**src/rtl/mem_io_controller.sv**
```systemverilog
`default_nettype none
// ============================================================================
// Module   : mem_io_controller
// Purpose  : Bridges a level-held datapath memory request to a timed SRAM
//            access or a single-cycle memory-mapped switch/hex I/O access.
// Revision : 1.0 - initial release
// ============================================================================
module mem_io_controller #(
   parameter int          WAIT_STATES = 2,
   parameter logic [15:0] IO_ADDR     = 16'hFFFF
) (
   input  logic        Clk,
   input  logic        Reset,
   input  logic        MIO_EN,
   input  logic        WE,
   input  logic [15:0] Address,
   input  logic [15:0] Data_CPU_In,
   output logic [15:0] Data_CPU_Out,
   output logic        R,
   output logic        Busy,
   input  logic [15:0] Switches,
   output logic [15:0] Hex_Out,
   output logic [19:0] SRAM_ADDR,
   output logic        SRAM_CE_N,
   output logic        SRAM_OE_N,
   output logic        SRAM_WE_N,
   output logic [15:0] SRAM_DQ_Out,
   output logic        SRAM_DQ_OE,
   input  logic [15:0] SRAM_DQ_In
);

   localparam logic [1:0] IDLE    = 2'd0;
   localparam logic [1:0] ACCESS  = 2'd1;
   localparam logic [1:0] DONE    = 2'd2;
   localparam logic [1:0] RELEASE = 2'd3;

   localparam logic [3:0] LAST_CNT = 4'(WAIT_STATES - 1);

   logic [1:0]  state;
   logic [3:0]  cnt;
   logic [15:0] addr_q;
   logic        we_q;
   logic [15:0] data_q;
   logic [15:0] dout_q;
   logic [15:0] hex_q;

   always_ff @(posedge Clk) begin
      if (Reset) begin
         state  <= IDLE;
         cnt    <= 4'd0;
         addr_q <= 16'd0;
         we_q   <= 1'b0;
         data_q <= 16'd0;
         dout_q <= 16'd0;
         hex_q  <= 16'd0;
      end else begin
         case (state)
            IDLE: begin
               if (MIO_EN) begin
                  addr_q <= Address;
                  we_q   <= WE;
                  data_q <= Data_CPU_In;
                  // The I/O word completes at the accept edge itself.
                  if (Address == IO_ADDR) begin
                     state <= DONE;
                     if (WE) begin
                        hex_q <= Data_CPU_In;
                     end else begin
                        dout_q <= Switches;
                     end
                  end else begin
                     state <= ACCESS;
                     cnt   <= 4'd0;
                  end
               end
            end
            ACCESS: begin
               cnt <= cnt + 4'd1;
               if (cnt == LAST_CNT) begin
                  state <= DONE;
                  if (!we_q) begin
                     dout_q <= SRAM_DQ_In;
                  end
               end
            end
            DONE: begin
               state <= MIO_EN ? RELEASE : IDLE;
            end
            RELEASE: begin
               // Hold off until the level-held request drops so one request
               // yields exactly one access.
               if (!MIO_EN) begin
                  state <= IDLE;
               end
            end
            default: begin
               state <= IDLE;
            end
         endcase
      end
   end

   assign R            = (state == DONE);
   assign Busy         = (state != IDLE);
   assign Data_CPU_Out = dout_q;
   assign Hex_Out      = hex_q;
   assign SRAM_ADDR    = {4'b0000, addr_q};
   assign SRAM_DQ_Out  = data_q;
   assign SRAM_CE_N    = !(state == ACCESS);
   assign SRAM_OE_N    = !((state == ACCESS) && !we_q);
   assign SRAM_WE_N    = !((state == ACCESS) && we_q);
   assign SRAM_DQ_OE   = (state == ACCESS) && we_q;

endmodule
`default_nettype wire

```
**config.mk**
```make
export PLATFORM = ihp-sg13g2
export DESIGN_NAME = mem_io_controller
export DESIGN_NICKNAME = d
export VERILOG_FILES = /design/src/rtl/mem_io_controller.sv
export SDC_FILE = /design/constraint.sdc
export NUM_CORES = 1
export LEC_CHECK = 0
export BUFFER_PORTS_ARGS = -buffer_cell sg13g2_buf_2
export CAP_MARGIN = 25
export CELL_PAD_IN_SITES_DETAIL_PLACEMENT = 0
export CELL_PAD_IN_SITES_GLOBAL_PLACEMENT = 2
export CORE_MARGIN = 20
export CORE_UTILIZATION = 31
export CTS_CLUSTER_DIAMETER = 40
export DETAILED_ROUTE_END_ITERATION = 6
export PLACE_DENSITY = 0.84
export SLEW_MARGIN = 15
export SYNTH_ARGS = -nofsm -noshare
export SYNTH_HDL_FRONTEND = slang
export SYNTH_SLANG_ARGS = --single-unit
```
**constraint.sdc**
```tcl
create_clock -name Clk -period 1.7 [get_ports Clk]
set_input_delay 0 -clock Clk [delete_from_list [all_inputs] [get_ports Clk]]
set_output_delay 0 -clock Clk [all_outputs]
set_load 0.1 [all_outputs]
```
### Yosys cells after proc, flatten, opt, wreduce, memory -nomap -nowiden

Index checks and enable logic that the tools add are counted.

| storage, ports and cells | value |
|---|---|
| output and inout port bits | 74 |
| bits in registers | 71 |
| word-level logic and storage cells | 49 |
| input bits | 68 |

| operators by class | value |
|---|---|
| multiplexer cells | 15 |
| add/subtract/negate cells | 1 |
| reductions and logical operators | 14 |
| equal/unequal tests | 12 |

Operators with widths:

| kind | number |
|---|---|
| two-way mux 16 bit | 5 |
| case mux 16 bit (2 select lines) | 1 |
| == test 16 bit (second input constant) | 1 |
| inequality test 2 bit (second input constant) | 7 |
| two-way mux 2 bit | 5 |
| two-way mux 4 bit | 2 |
| case mux 2 bit (4 select lines) | 1 |
| case mux 4 bit (2 select lines) | 1 |
| AND reduction 3 bit | 2 |
| AND reduction 6 bit | 1 |
| adder 4 x 1 -> 4 bit (second input constant) | 1 |
| == test 2 bit (second input constant) | 2 |
| == test 4 x 1 -> 1 bit (second input constant) | 1 |
| logical NOT 1 bit | 4 |
| AND reduction 4 bit | 1 |
| nonzero test 2 bit | 2 |
| == test 2 x 1 -> 1 bit (second input constant) | 1 |
| logical AND 1 bit | 2 |
| logical NOT 2 bit | 1 |
| AND reduction 2 bit | 1 |

### Longest topological paths before layout

Gate-level depths: netlist of the first run.

| depth | value |
|---|---|
| depth after elaboration | 4 |
| mapped depth | 8 |
| mapped depth without buffers | 5 |

### Least setup slack after synthesis of the first run

No wires, ideal clock.

| path | value |
|---|---|
| path type | register to output |
| from | register state[0] |
| to | output port SRAM_WE_N |
| setup slack | -628 ps |
| buffers on the path | 1 |
| arrival | 2328 ps |
| required time | 1700 ps |
| stages on the path, launching flop included | 6 |
| cell sequence | dfrbpq_1 -> nor2b_1 -> inv_1 -> buf_1 -> nor2_1 -> inv_1 |

| on the way | value |
|---|---|
| cells in the longest elaborated chain, start to end | 3 |

RTL lines:

| item | line | text |
|---|---|---|
| from (decl) | 39 | `logic [1:0] state;` |
| from (signal assigned) | 87 | `state <= MIO_EN ? RELEASE : IDLE;` |
| == test 2 x 1 -> 1 bit | -- |  |
| logical AND 1 bit | -- |  |
| via SRAM_DQ_OE | 28 | `output logic SRAM_DQ_OE,` |
| logical NOT 1 bit | 111 | `assign SRAM_WE_N = !((state == ACCESS) && we_q);` |
| to (decl) | 26 | `output logic SRAM_WE_N,` |

The timed path passes the listed nets, and every way through them passes these cells.

### Worst setup path after layout of the first run

| path | value |
|---|---|
| from | input port Address[6] |
| to | register dout_q[12], in the netlist Data_CPU_Out[12] |

| on the way | value |
|---|---|
| cells in the longest elaborated chain, start to end | 3 |

RTL lines:

| item | line | text |
|---|---|---|
| from (decl) | 16 | `input logic [15:0] Address,` |
| == test 16 bit | 64 | `if (Address == IO_ADDR) begin` |
| inequality test 2 bit (no line) | -- |  |
| AND reduction 6 bit (no line) | -- |  |
| to (signal assigned) | 69 | `dout_q <= Switches;` |
| to (signal assigned) | 82 | `dout_q <= SRAM_DQ_In;` |
| to (decl) | 44 | `logic [15:0] dout_q;` |

No other way between the ends.
A chain may end at the register's enable or synchronous reset.

==> impl_table.tex, run 1 <==
\begin{tabular}{lr}
\hline
Metric & Value \\
\hline
\multicolumn{2}{l}{\textbf{Synth}} \\
\quad Most frequent cells after synthesis & sg13g2\_nand2\_1, sg13g2\_dfrbpq\_1, sg13g2\_a21oi\_1 \\
\quad Library cell occupying the most area in the post-synthesis netlist & sg13g2\_dfrbpq\_1 \\
\quad \#FFs+latches synth & 71 \\
\quad Mean instance size in the synthesized netlist & 16.8 um2 \\
\quad Leading post-synthesis cells by cell area & sg13g2\_dfrbpq\_1, sg13g2\_nand2\_1, sg13g2\_a21oi\_1, sg13g2\_mux2\_1, sg13g2\_a221oi\_1 \\
\quad Top-area cell type share of the netlist area & 0.566 \\
\quad Synthesis warning total & 1 \\
\quad Most numerous cell in the Yosys netlist & sg13g2\_nand2\_1 \\
\quad Synth Cell Area & 0.00615 mm2 \\
\quad Post-synthesis instance total & 366 \\
\quad Number of distinct library cells after synthesis & 27 \\
\quad Portion of the post-synthesis area used by sequential elements & 0.566 \\
\quad Top flip-flop cell by instance count after synthesis & sg13g2\_dfrbpq\_1 \\
\multicolumn{2}{l}{\textbf{Pwr}} \\
\quad Ratio of total power to cell area & 549 mW/mm2 \\
\quad VDD IR-drop max & 21,000 uV \\
\quad Sum of internal, switching and leakage power & 5110 uW \\
\quad Leak & 0.677 uW \\
\multicolumn{2}{l}{\textbf{Critical path}} \\
\quad Total buffers and inverters traversed by the critical path & 3 \\
\quad Data required time of the critical path & 1840 ps \\
\quad Endpoint of the worst register-to-register path & SRAM\_DQ\_Out[13] \\
\quad Depth of the worst register-to-register path & 7 \\
\quad Worst path max stage delay & 350 ps \\
\quad Crit. End Element & register \\
\quad Path length in cells of the critical path & 8 \\
\quad Crit path max fanout & 8 \\
\quad Launching point of the worst reg2reg path & state[0] \\
\quad CP max-delay cell & sg13g2\_dlygate4sd3\_1 \\
\quad Worst path arrival time & 1600 ps \\
\quad Critical path cell sequence & dlygate4sd3\_1, buf\_2, nand4\_1, nor4\_2, or2\_1, nand3b\_1, buf\_1, a221oi\_1 \\
\quad Worst-case register-to-register setup slack & 350 ps \\
\quad Critical path class & in2reg \\
\quad Gate family responsible for the most delay along the worst path & simple AND/OR/NAND/NOR gates \\
\quad Type of origin of the critical path & input port \\
\multicolumn{2}{l}{\textbf{CTS}} \\
\quad Max clock buf depth & 2 \\
\quad Root Driver & sg13g2\_buf\_8 \\
\quad Total clock buffers created by CTS & 17 \\
\quad CTS tree & built \\
\quad Clock network latency to the later pin of the worst-skew pair & 290 ps \\
\quad H-tree lvl count & 4 \\
\quad Total number of clock tree sinks & 71 \\
\quad Worst-path clk slew & 30 ps \\
\quad Buffer count from post-CTS setup fixing & 0 \\
\multicolumn{2}{l}{\textbf{Routing}} \\
\quad Vias per cell & 5.04 \\
\quad Metal4 routed wirelength & 131 um \\
\quad Detailed-route wire length per cell & 24.1 um \\
\quad Number of violations reported at the end of detailed-routing iteration 0 & 109 \\
\quad Via Count & 3,233 \\
\quad Routed Metal3 length & 7.39 mm \\
\quad Post-detailed-route count of antenna-violating nets & 0 \\
\quad Metal2 layer wirelength in the final routing & 7.95 mm \\
\quad Total Wirelength & 15.5 mm \\
\quad First-pass detailed-route iteration total & 4 \\
\quad Remaining DRCs & 0 \\
\multicolumn{2}{l}{\textbf{Placed design}} \\
\quad Quantity of I/O buffers inserted on ports & 137 \\
\quad Half-perimeter wire length of the detailed placement result & 12.4 mm \\
\quad Minimum setup slack after placement & 243 ps \\
\quad Gpl congestion & 0.594 \\
\multicolumn{2}{l}{\textbf{Global route}} \\
\quad Global-route usage over all layers & 0.0646 \\
\quad Antenna violations before repair & 0 \\
\quad Wire length of the first global-routing pass & 23.6 mm \\
\quad Maximum number of pins on one net before global-route repair & 17 \\
\quad Gr ovfl total & 0 \\
\quad Number of global-route vias before repair & 3,411 \\
\multicolumn{2}{l}{\textbf{STA}} \\
\quad Layout Skew & 1.89 ps \\
\quad Peak clock frequency supported by timing & 687 MHz \\
\quad Final worst slack & 244 ps \\
\quad Measured slew at the worst slew-check pin & 322 ps \\
\quad Setup Viol. Count Final & 0 \\
\quad Final Hold Violating Endpoints & 0 \\
\quad Sum of negative setup slack & 0 ps \\
\quad Final Max Tran Viols & 0 \\
\quad Final clock period utilization by the worst path & 0.856 \\
\quad Setup repair after global routing missed its margin & false \\
\quad Shortest clock period the worst path allows after layout & 1460 ps \\
\quad Max-fanout violation count & 1 \\
\quad Worst slew slack as a fraction of its limit & 0.871 \\
\multicolumn{2}{l}{\textbf{Floorplan}} \\
\quad Num rows & 36 \\
\quad Initial Util & 0.321 \\
\quad Area of the core & 0.0191 mm2 \\
\quad Die Area & 0.0327 mm2 \\
\quad Vertical die dimension & 181 um \\
\quad Width of the die & 181 um \\
\quad Count of boundary I/O pins & 142 \\
\quad Well-tap cell count & 0 \\
\multicolumn{2}{l}{\textbf{Hold path}} \\
\quad Depth of the worst hold-timing path & 3 \\
\quad Hold Crit Start & Reset \\
\quad Worst hold-check path type & in2reg \\
\quad WHS Endpoint & SRAM\_DQ\_Out[9] \\
\multicolumn{2}{l}{\textbf{Flow run}} \\
\quad Count of max-cap constraint violations & 0 \\
\multicolumn{2}{l}{\textbf{Status}} \\
\quad Violated checks & max-fanout violations \\
\quad Result of the run & finished, violations left \\
\multicolumn{2}{l}{\textbf{Final layout}} \\
\quad Count of antenna diodes in the layout & 0 \\
\quad Area added between synthesis and finish & 51.2\% \\
\quad Final Net Count & 703 \\
\quad Fraction of final layout cells with drive strength greater than 1 & 0.252 \\
\hline
\end{tabular}
[tightest hold or removal path, cell delays in order]
cell and delay (ps):
sg13g2_buf_2 90, sg13g2_buf_2 130, sg13g2_a21oi_1 40
[through the flow]
stage,cell area [um2],util,hold WS (ps),instances
after global routing,9300,0.486,22.2,642
after global placement,7940,0.415,178,582
after floorplan,6680,-,102,439
final,9300,0.486,8.93,642
after detailed placement,7940,0.415,183,582
after CTS,9300,0.486,6.18,642
[routing by layer]
metal,share of wire,vias up,track usage
Metal1,-,1755,-
Metal2,0.51,1441,0.155
Metal3,0.48,37,0.108
Metal4,0.0085,0,0
Metal5,0,-,0
[cell type report]
class | count | area, um2
clock buffer | 17 | 749
clock inverter | 9 | 49.0
fill | 1123 | 9840
inverter | 22 | 122
multi-input combinational | 238 | 2260
sequential | 71 | 3480
tie | 75 | 544
timing repair buffer | 210 | 2100
[state kept, by name, indices dropped and copies added, names as in the netlist]
register      count
we_q              1
Data_CPU_Out     16
Hex_Out          16
SRAM_DQ_Out      16
state             2
cnt               4
addr_q           16
[worst max-delay path by stage]
| stage | from | to | slack [ps] |
|---|---|---|---|
| 5_1_grt | Address[6] | Data_CPU_Out[12] | 40 |
| 3_5_place_dp | Address[6] | Hex_Out[10] | 240 |
| 2_1_floorplan | state[0] | SRAM_WE_N | 210 |
| 6_report | Address[6] | Data_CPU_Out[12] | 240 |
| 3_3_place_gp | Address[5] | Data_CPU_Out[12] | 310 |
| 4_1_cts | Address[6] | Data_CPU_Out[12] | 190 |
[repair_timing]
action | 4_1_cts | 5_1_grt
endpoints found under the hold margin | 51 | 0
hold buffers | 34 | 0
gates resized for setup | 0 | 0
[power breakdown]
group | switching [uW] | internal [uW] | total [uW]
Sequential | 27.8 | 2360 | 2390
Clock | 572 | 1420 | 1990
Combinational | 502 | 220 | 722
[cell families after synthesis]
kind of cell / Yosys count / share of synthesized area
compound gates: 73 / 0.124
buf+inv: 55 / 0.0652
flops: 71 / 0.566
mux: 17 / 0.0502
other cells: 2 / 0.00236
simple gates: 148 / 0.193
[placed cells by master, fill, tap and decap left out]
cell                    n
sg13g2_buf_2          141
sg13g2_a21oi_1         53
sg13g2_nor2b_1          3
sg13g2_mux2_1          17
sg13g2_nor2_2           1
sg13g2_tiehi           71
sg13g2_a22oi_1          1
sg13g2_nor2_1           4
sg13g2_nor3_1          17
sg13g2_or4_1            1
sg13g2_a21o_1           1
sg13g2_inv_2            1
sg13g2_buf_16          16
sg13g2_nor4_2           1
sg13g2_nand3b_1         1
sg13g2_nand4_1          5
sg13g2_and3_1           1
sg13g2_dfrbpq_1        71
sg13g2_buf_8            1
sg13g2_a221oi_1        17
sg13g2_nand2b_1         3
sg13g2_buf_4            1
sg13g2_inv_1           30
sg13g2_nand3_1          5
sg13g2_dlygate4sd3_1   34
sg13g2_buf_1           34
sg13g2_nand2_1        101
sg13g2_or2_1            4
sg13g2_and2_1           1
sg13g2_tielo            4
sg13g2_o21ai_1          1
Power figures use the tool's default switching activity.
==> run 2, diff against run 1 <==
ABC_AREA = 1   (was unset)
PLACE_DENSITY = 0.85   (was 0.84)
==> impl_table.tex, run 2 <==
\begin{tabular}{lr}
\hline
Metric & Value \\
\hline
\multicolumn{2}{l}{\textbf{Status}} \\
\quad Result of the run & finished, violations left \\
\quad Violated checks & max-fanout violations \\
\multicolumn{2}{l}{\textbf{Critical path}} \\
\quad Worst-case register-to-register setup slack & 360 ps \\
\quad Critical path class & reg2reg \\
\quad Endpoint of the worst register-to-register path & Data\_CPU\_Out[12] \\
\quad Critical path capture point & Data\_CPU\_Out[12] \\
\quad Data required time of the critical path & 1870 ps \\
\quad Launching point of the worst reg2reg path & state[0] \\
\quad Crit path max fanout & 8 \\
\quad Worst path arrival time & 1510 ps \\
\quad Type of origin of the critical path & register \\
\quad Worst setup path startpoint & state[0] \\
\quad Depth of the worst register-to-register path & 10 \\
\quad Crit. End Element & register \\
\multicolumn{2}{l}{\textbf{Synth}} \\
\quad Synth Cell Area & 0.00638 mm2 \\
\quad Top flip-flop cell by instance count after synthesis & sg13g2\_dfrbpq\_1 \\
\quad Mean instance size in the synthesized netlist & 15.3 um2 \\
\quad Leading post-synthesis cells by cell area & sg13g2\_dfrbpq\_1, sg13g2\_a21oi\_1, sg13g2\_nand2\_1, sg13g2\_nand3\_1, sg13g2\_o21ai\_1 \\
\quad Post-synthesis instance total & 418 \\
\quad Top-area cell type share of the netlist area & 0.545 \\
\quad Area share of and/or/nand/nor cells after synthesis & 0.225 \\
\quad Compound-Gate Fraction of Synth Area & 0.151 \\
\quad Dominant combinational cell family by area after synthesis & simple AND/OR/NAND/NOR gates \\
\quad Most frequent cells after synthesis & sg13g2\_a21oi\_1, sg13g2\_dfrbpq\_1, sg13g2\_nand2\_1 \\
\quad Portion of the post-synthesis area used by sequential elements & 0.545 \\
\quad Post-synthesis xor/xnor area fraction & 0.00228 \\
\quad Library cell occupying the most area in the post-synthesis netlist & sg13g2\_dfrbpq\_1 \\
\quad Mux cell area share after synthesis & 0 \\
\quad Synthesis warning total & 1 \\
\quad Number of distinct library cells after synthesis & 21 \\
\quad \#FFs+latches synth & 71 \\
\multicolumn{2}{l}{\textbf{CTS}} \\
\quad Buffer count from post-CTS setup fixing & 0 \\
\quad Root Driver & sg13g2\_buf\_8 \\
\quad Clock network latency to the later pin of the worst-skew pair & 290 ps \\
\quad CTS tree & built \\
\quad Max clock buf depth & 2 \\
\quad H-tree lvl count & 4 \\
\quad Total number of clock tree sinks & 71 \\
\quad Worst-path clk slew & 30 ps \\
\quad Total clock buffers created by CTS & 17 \\
\multicolumn{2}{l}{\textbf{Routing}} \\
\quad First-pass detailed-route iteration total & 4 \\
\quad Number of violations reported at the end of detailed-routing iteration 0 & 138 \\
\quad Total Wirelength & 16.0 mm \\
\quad Post-detailed-route count of antenna-violating nets & 0 \\
\quad Detailed-route wire length per cell & 22.9 um \\
\quad Vias per cell & 4.91 \\
\quad Via Count & 3,423 \\
\quad Remaining DRCs & 0 \\
\multicolumn{2}{l}{\textbf{STA}} \\
\quad Layout Skew & 6.21 ps \\
\quad Measured slew at the worst slew-check pin & 232 ps \\
\quad Setup repair after global routing missed its margin & false \\
\quad Setup Viol. Count Final & 0 \\
\quad Worst slew slack as a fraction of its limit & 0.907 \\
\quad Peak clock frequency supported by timing & 748 MHz \\
\quad Shortest clock period the worst path allows after layout & 1340 ps \\
\quad Max-fanout violation count & 1 \\
\quad Final worst slack & 363 ps \\
\quad Final clock period utilization by the worst path & 0.786 \\
\quad Final Max Tran Viols & 0 \\
\quad Final Hold Violating Endpoints & 0 \\
\quad Final Hold Slack & 11.8 ps \\
\quad Sum of negative setup slack & 0 ps \\
\multicolumn{2}{l}{\textbf{Floorplan}} \\
\quad Count of boundary I/O pins & 142 \\
\quad Width of the die & 183 um \\
\quad Area of the core & 0.0200 mm2 \\
\quad Well-tap cell count & 0 \\
\quad Vertical die dimension & 183 um \\
\quad Initial Util & 0.319 \\
\quad Num rows & 37 \\
\quad Die Area & 0.0337 mm2 \\
\multicolumn{2}{l}{\textbf{Flow run}} \\
\quad Count of max-cap constraint violations & 0 \\
\multicolumn{2}{l}{\textbf{Pwr}} \\
\quad Clock network power share & 0.358 \\
\quad VDD IR-drop max & 30,000 uV \\
\quad Pint & 4170 uW \\
\quad Reg power frac & 0.442 \\
\quad Combinational cell fraction of total power & 0.200 \\
\quad Switching portion of total power & 0.258 \\
\quad NetSw & 1450 uW \\
\quad Ratio of total power to cell area & 588 mW/mm2 \\
\quad Leak & 0.704 uW \\
\multicolumn{2}{l}{\textbf{Global route}} \\
\quad Antenna violations before repair & 0 \\
\quad Metal4 track demand over resource & 0 \\
\quad Global-route usage over all layers & 0.0652 \\
\quad Wire length of the first global-routing pass & 24.6 mm \\
\quad Gr ovfl total & 0 \\
\quad Busiest grt layer & Metal2 \\
\quad Metal3 usage in global routing & 0.106 \\
\quad Maximum number of pins on one net before global-route repair & 17 \\
\quad Number of global-route vias before repair & 3,679 \\
\quad GRT Metal2 Usage & 0.161 \\
\multicolumn{2}{l}{\textbf{Final layout}} \\
\quad Commonest non-fill, non-tap cell in the layout & sg13g2\_buf\_2 \\
\quad FILL cells & 1,251 \\
\quad Count of antenna diodes in the layout & 0 \\
\quad Fraction of final layout cells with drive strength greater than 1 & 0.253 \\
\quad Most frequent cells in the layout & sg13g2\_buf\_2, sg13g2\_dfrbpq\_1, sg13g2\_tiehi, sg13g2\_a21oi\_1, sg13g2\_nand2\_1 \\
\quad Post-route standard cell area excluding fillers & 0.00957 mm2 \\
\quad Area added between synthesis and finish & 50.1\% \\
\quad Final Net Count & 758 \\
\multicolumn{2}{l}{\textbf{Placed design}} \\
\quad Minimum setup slack after placement & 375 ps \\
\quad Area of placed instances & 0.00820 mm2 \\
\quad Quantity of I/O buffers inserted on ports & 137 \\
\quad Gpl congestion & 0.571 \\
\quad Half-perimeter wire length of the detailed placement result & 12.6 mm \\
\multicolumn{2}{l}{\textbf{Hold path}} \\
\quad Worst hold-check path type & in2reg \\
\hline
\end{tabular}
==> run 2: timing repair <==
item                                    in CTS  in global routing
endpoints found under the setup margin       0                  0
hold buffers                                35                  0
hold endpoints to repair                    55                  0
resized for setup                            0                  0
==> run 2: how the worst min path moves through the flow <==
stage / start / endpoint / slack [ps] / cells after the start
3_5_place_dp: Reset / cnt[1] / 200 / 2
5_1_grt: SRAM_DQ_In[9] / Data_CPU_Out[9] / 20 / 5
6_report: SRAM_DQ_In[7] / Data_CPU_Out[7] / 10 / 5
3_3_place_gp: Reset / cnt[1] / 190 / 2
2_1_floorplan: Data_CPU_In[0] / Hex_Out[0] / 120 / 2
4_1_cts: SRAM_DQ_In[1] / Data_CPU_Out[1] / 1 / 5
==> run 2: kinds of logic (layout without fill, tap and decap cells) <==
| group | Yosys count | in the layout |
|---|---|---|
| AO/OA/AOI/OAI | 106 | 106 |
| XOR/XNOR | 1 | 1 |
| buffers and inverters | 74 | 280 |
| flip-flops | 71 | 71 |
| other | 2 | 75 |
| AND/OR/NAND/NOR | 164 | 164 |
==> run 2: power groups by stage <==
stage	clock network (uW)	logic (uW)	registers, uW
after floorplan	0	391	2930
after global placement	0	1070	2500
after detailed placement	0	1070	2510
after CTS	2060	1130	2490
after global routing	2120	1200	2500
final	2020	1120	2490
==> run 2: layout make-up <==
type / count / area, um2 / share of cell area
clock inverters: 9 / 49.0 / 0.00512
clock buffers: 17 / 749 / 0.0783
flip-flops and latches: 71 / 3480 / 0.363
repair buffers: 208 / 2080 / 0.217
multi-input cells: 271 / 2420 / 0.253
tie cells: 75 / 544 / 0.0569
inverters: 46 / 258 / 0.0269
==> run 2: metal layers <==
metal | part of all wire | wire (um) | vias up
Metal5 | 0 | 0 | -
Metal1 | - | - | 1884
Metal2 | 0.53 | 8400 | 1498
Metal3 | 0.46 | 7330 | 41
Metal4 | 0.016 | 252 | 0
==> run 2: per-stage QoR <==
| step | instances | util | total power (uW) |
|---|---|---|---|
| final | 697 | 0.479 | 5630 |
| after global routing | 697 | 0.479 | 5820 |
| after CTS | 697 | 0.479 | 5680 |
| after detailed placement | 636 | 0.410 | 3580 |
| after global placement | 636 | 0.410 | 3580 |
| after floorplan | 491 | - | 3320 |
==> run 2: worst max-delay path, cell delays in order, from the launching register on <==
cell and delay, ps:
sg13g2_dfrbpq_1 200, sg13g2_inv_1 60, sg13g2_nor2_2 120, sg13g2_buf_1 190
sg13g2_buf_1 160, sg13g2_buf_1 170, sg13g2_nor2b_1 60, sg13g2_a21oi_1 80
sg13g2_nand3_1 90, sg13g2_nand2_1 50, sg13g2_nor2b_1 40
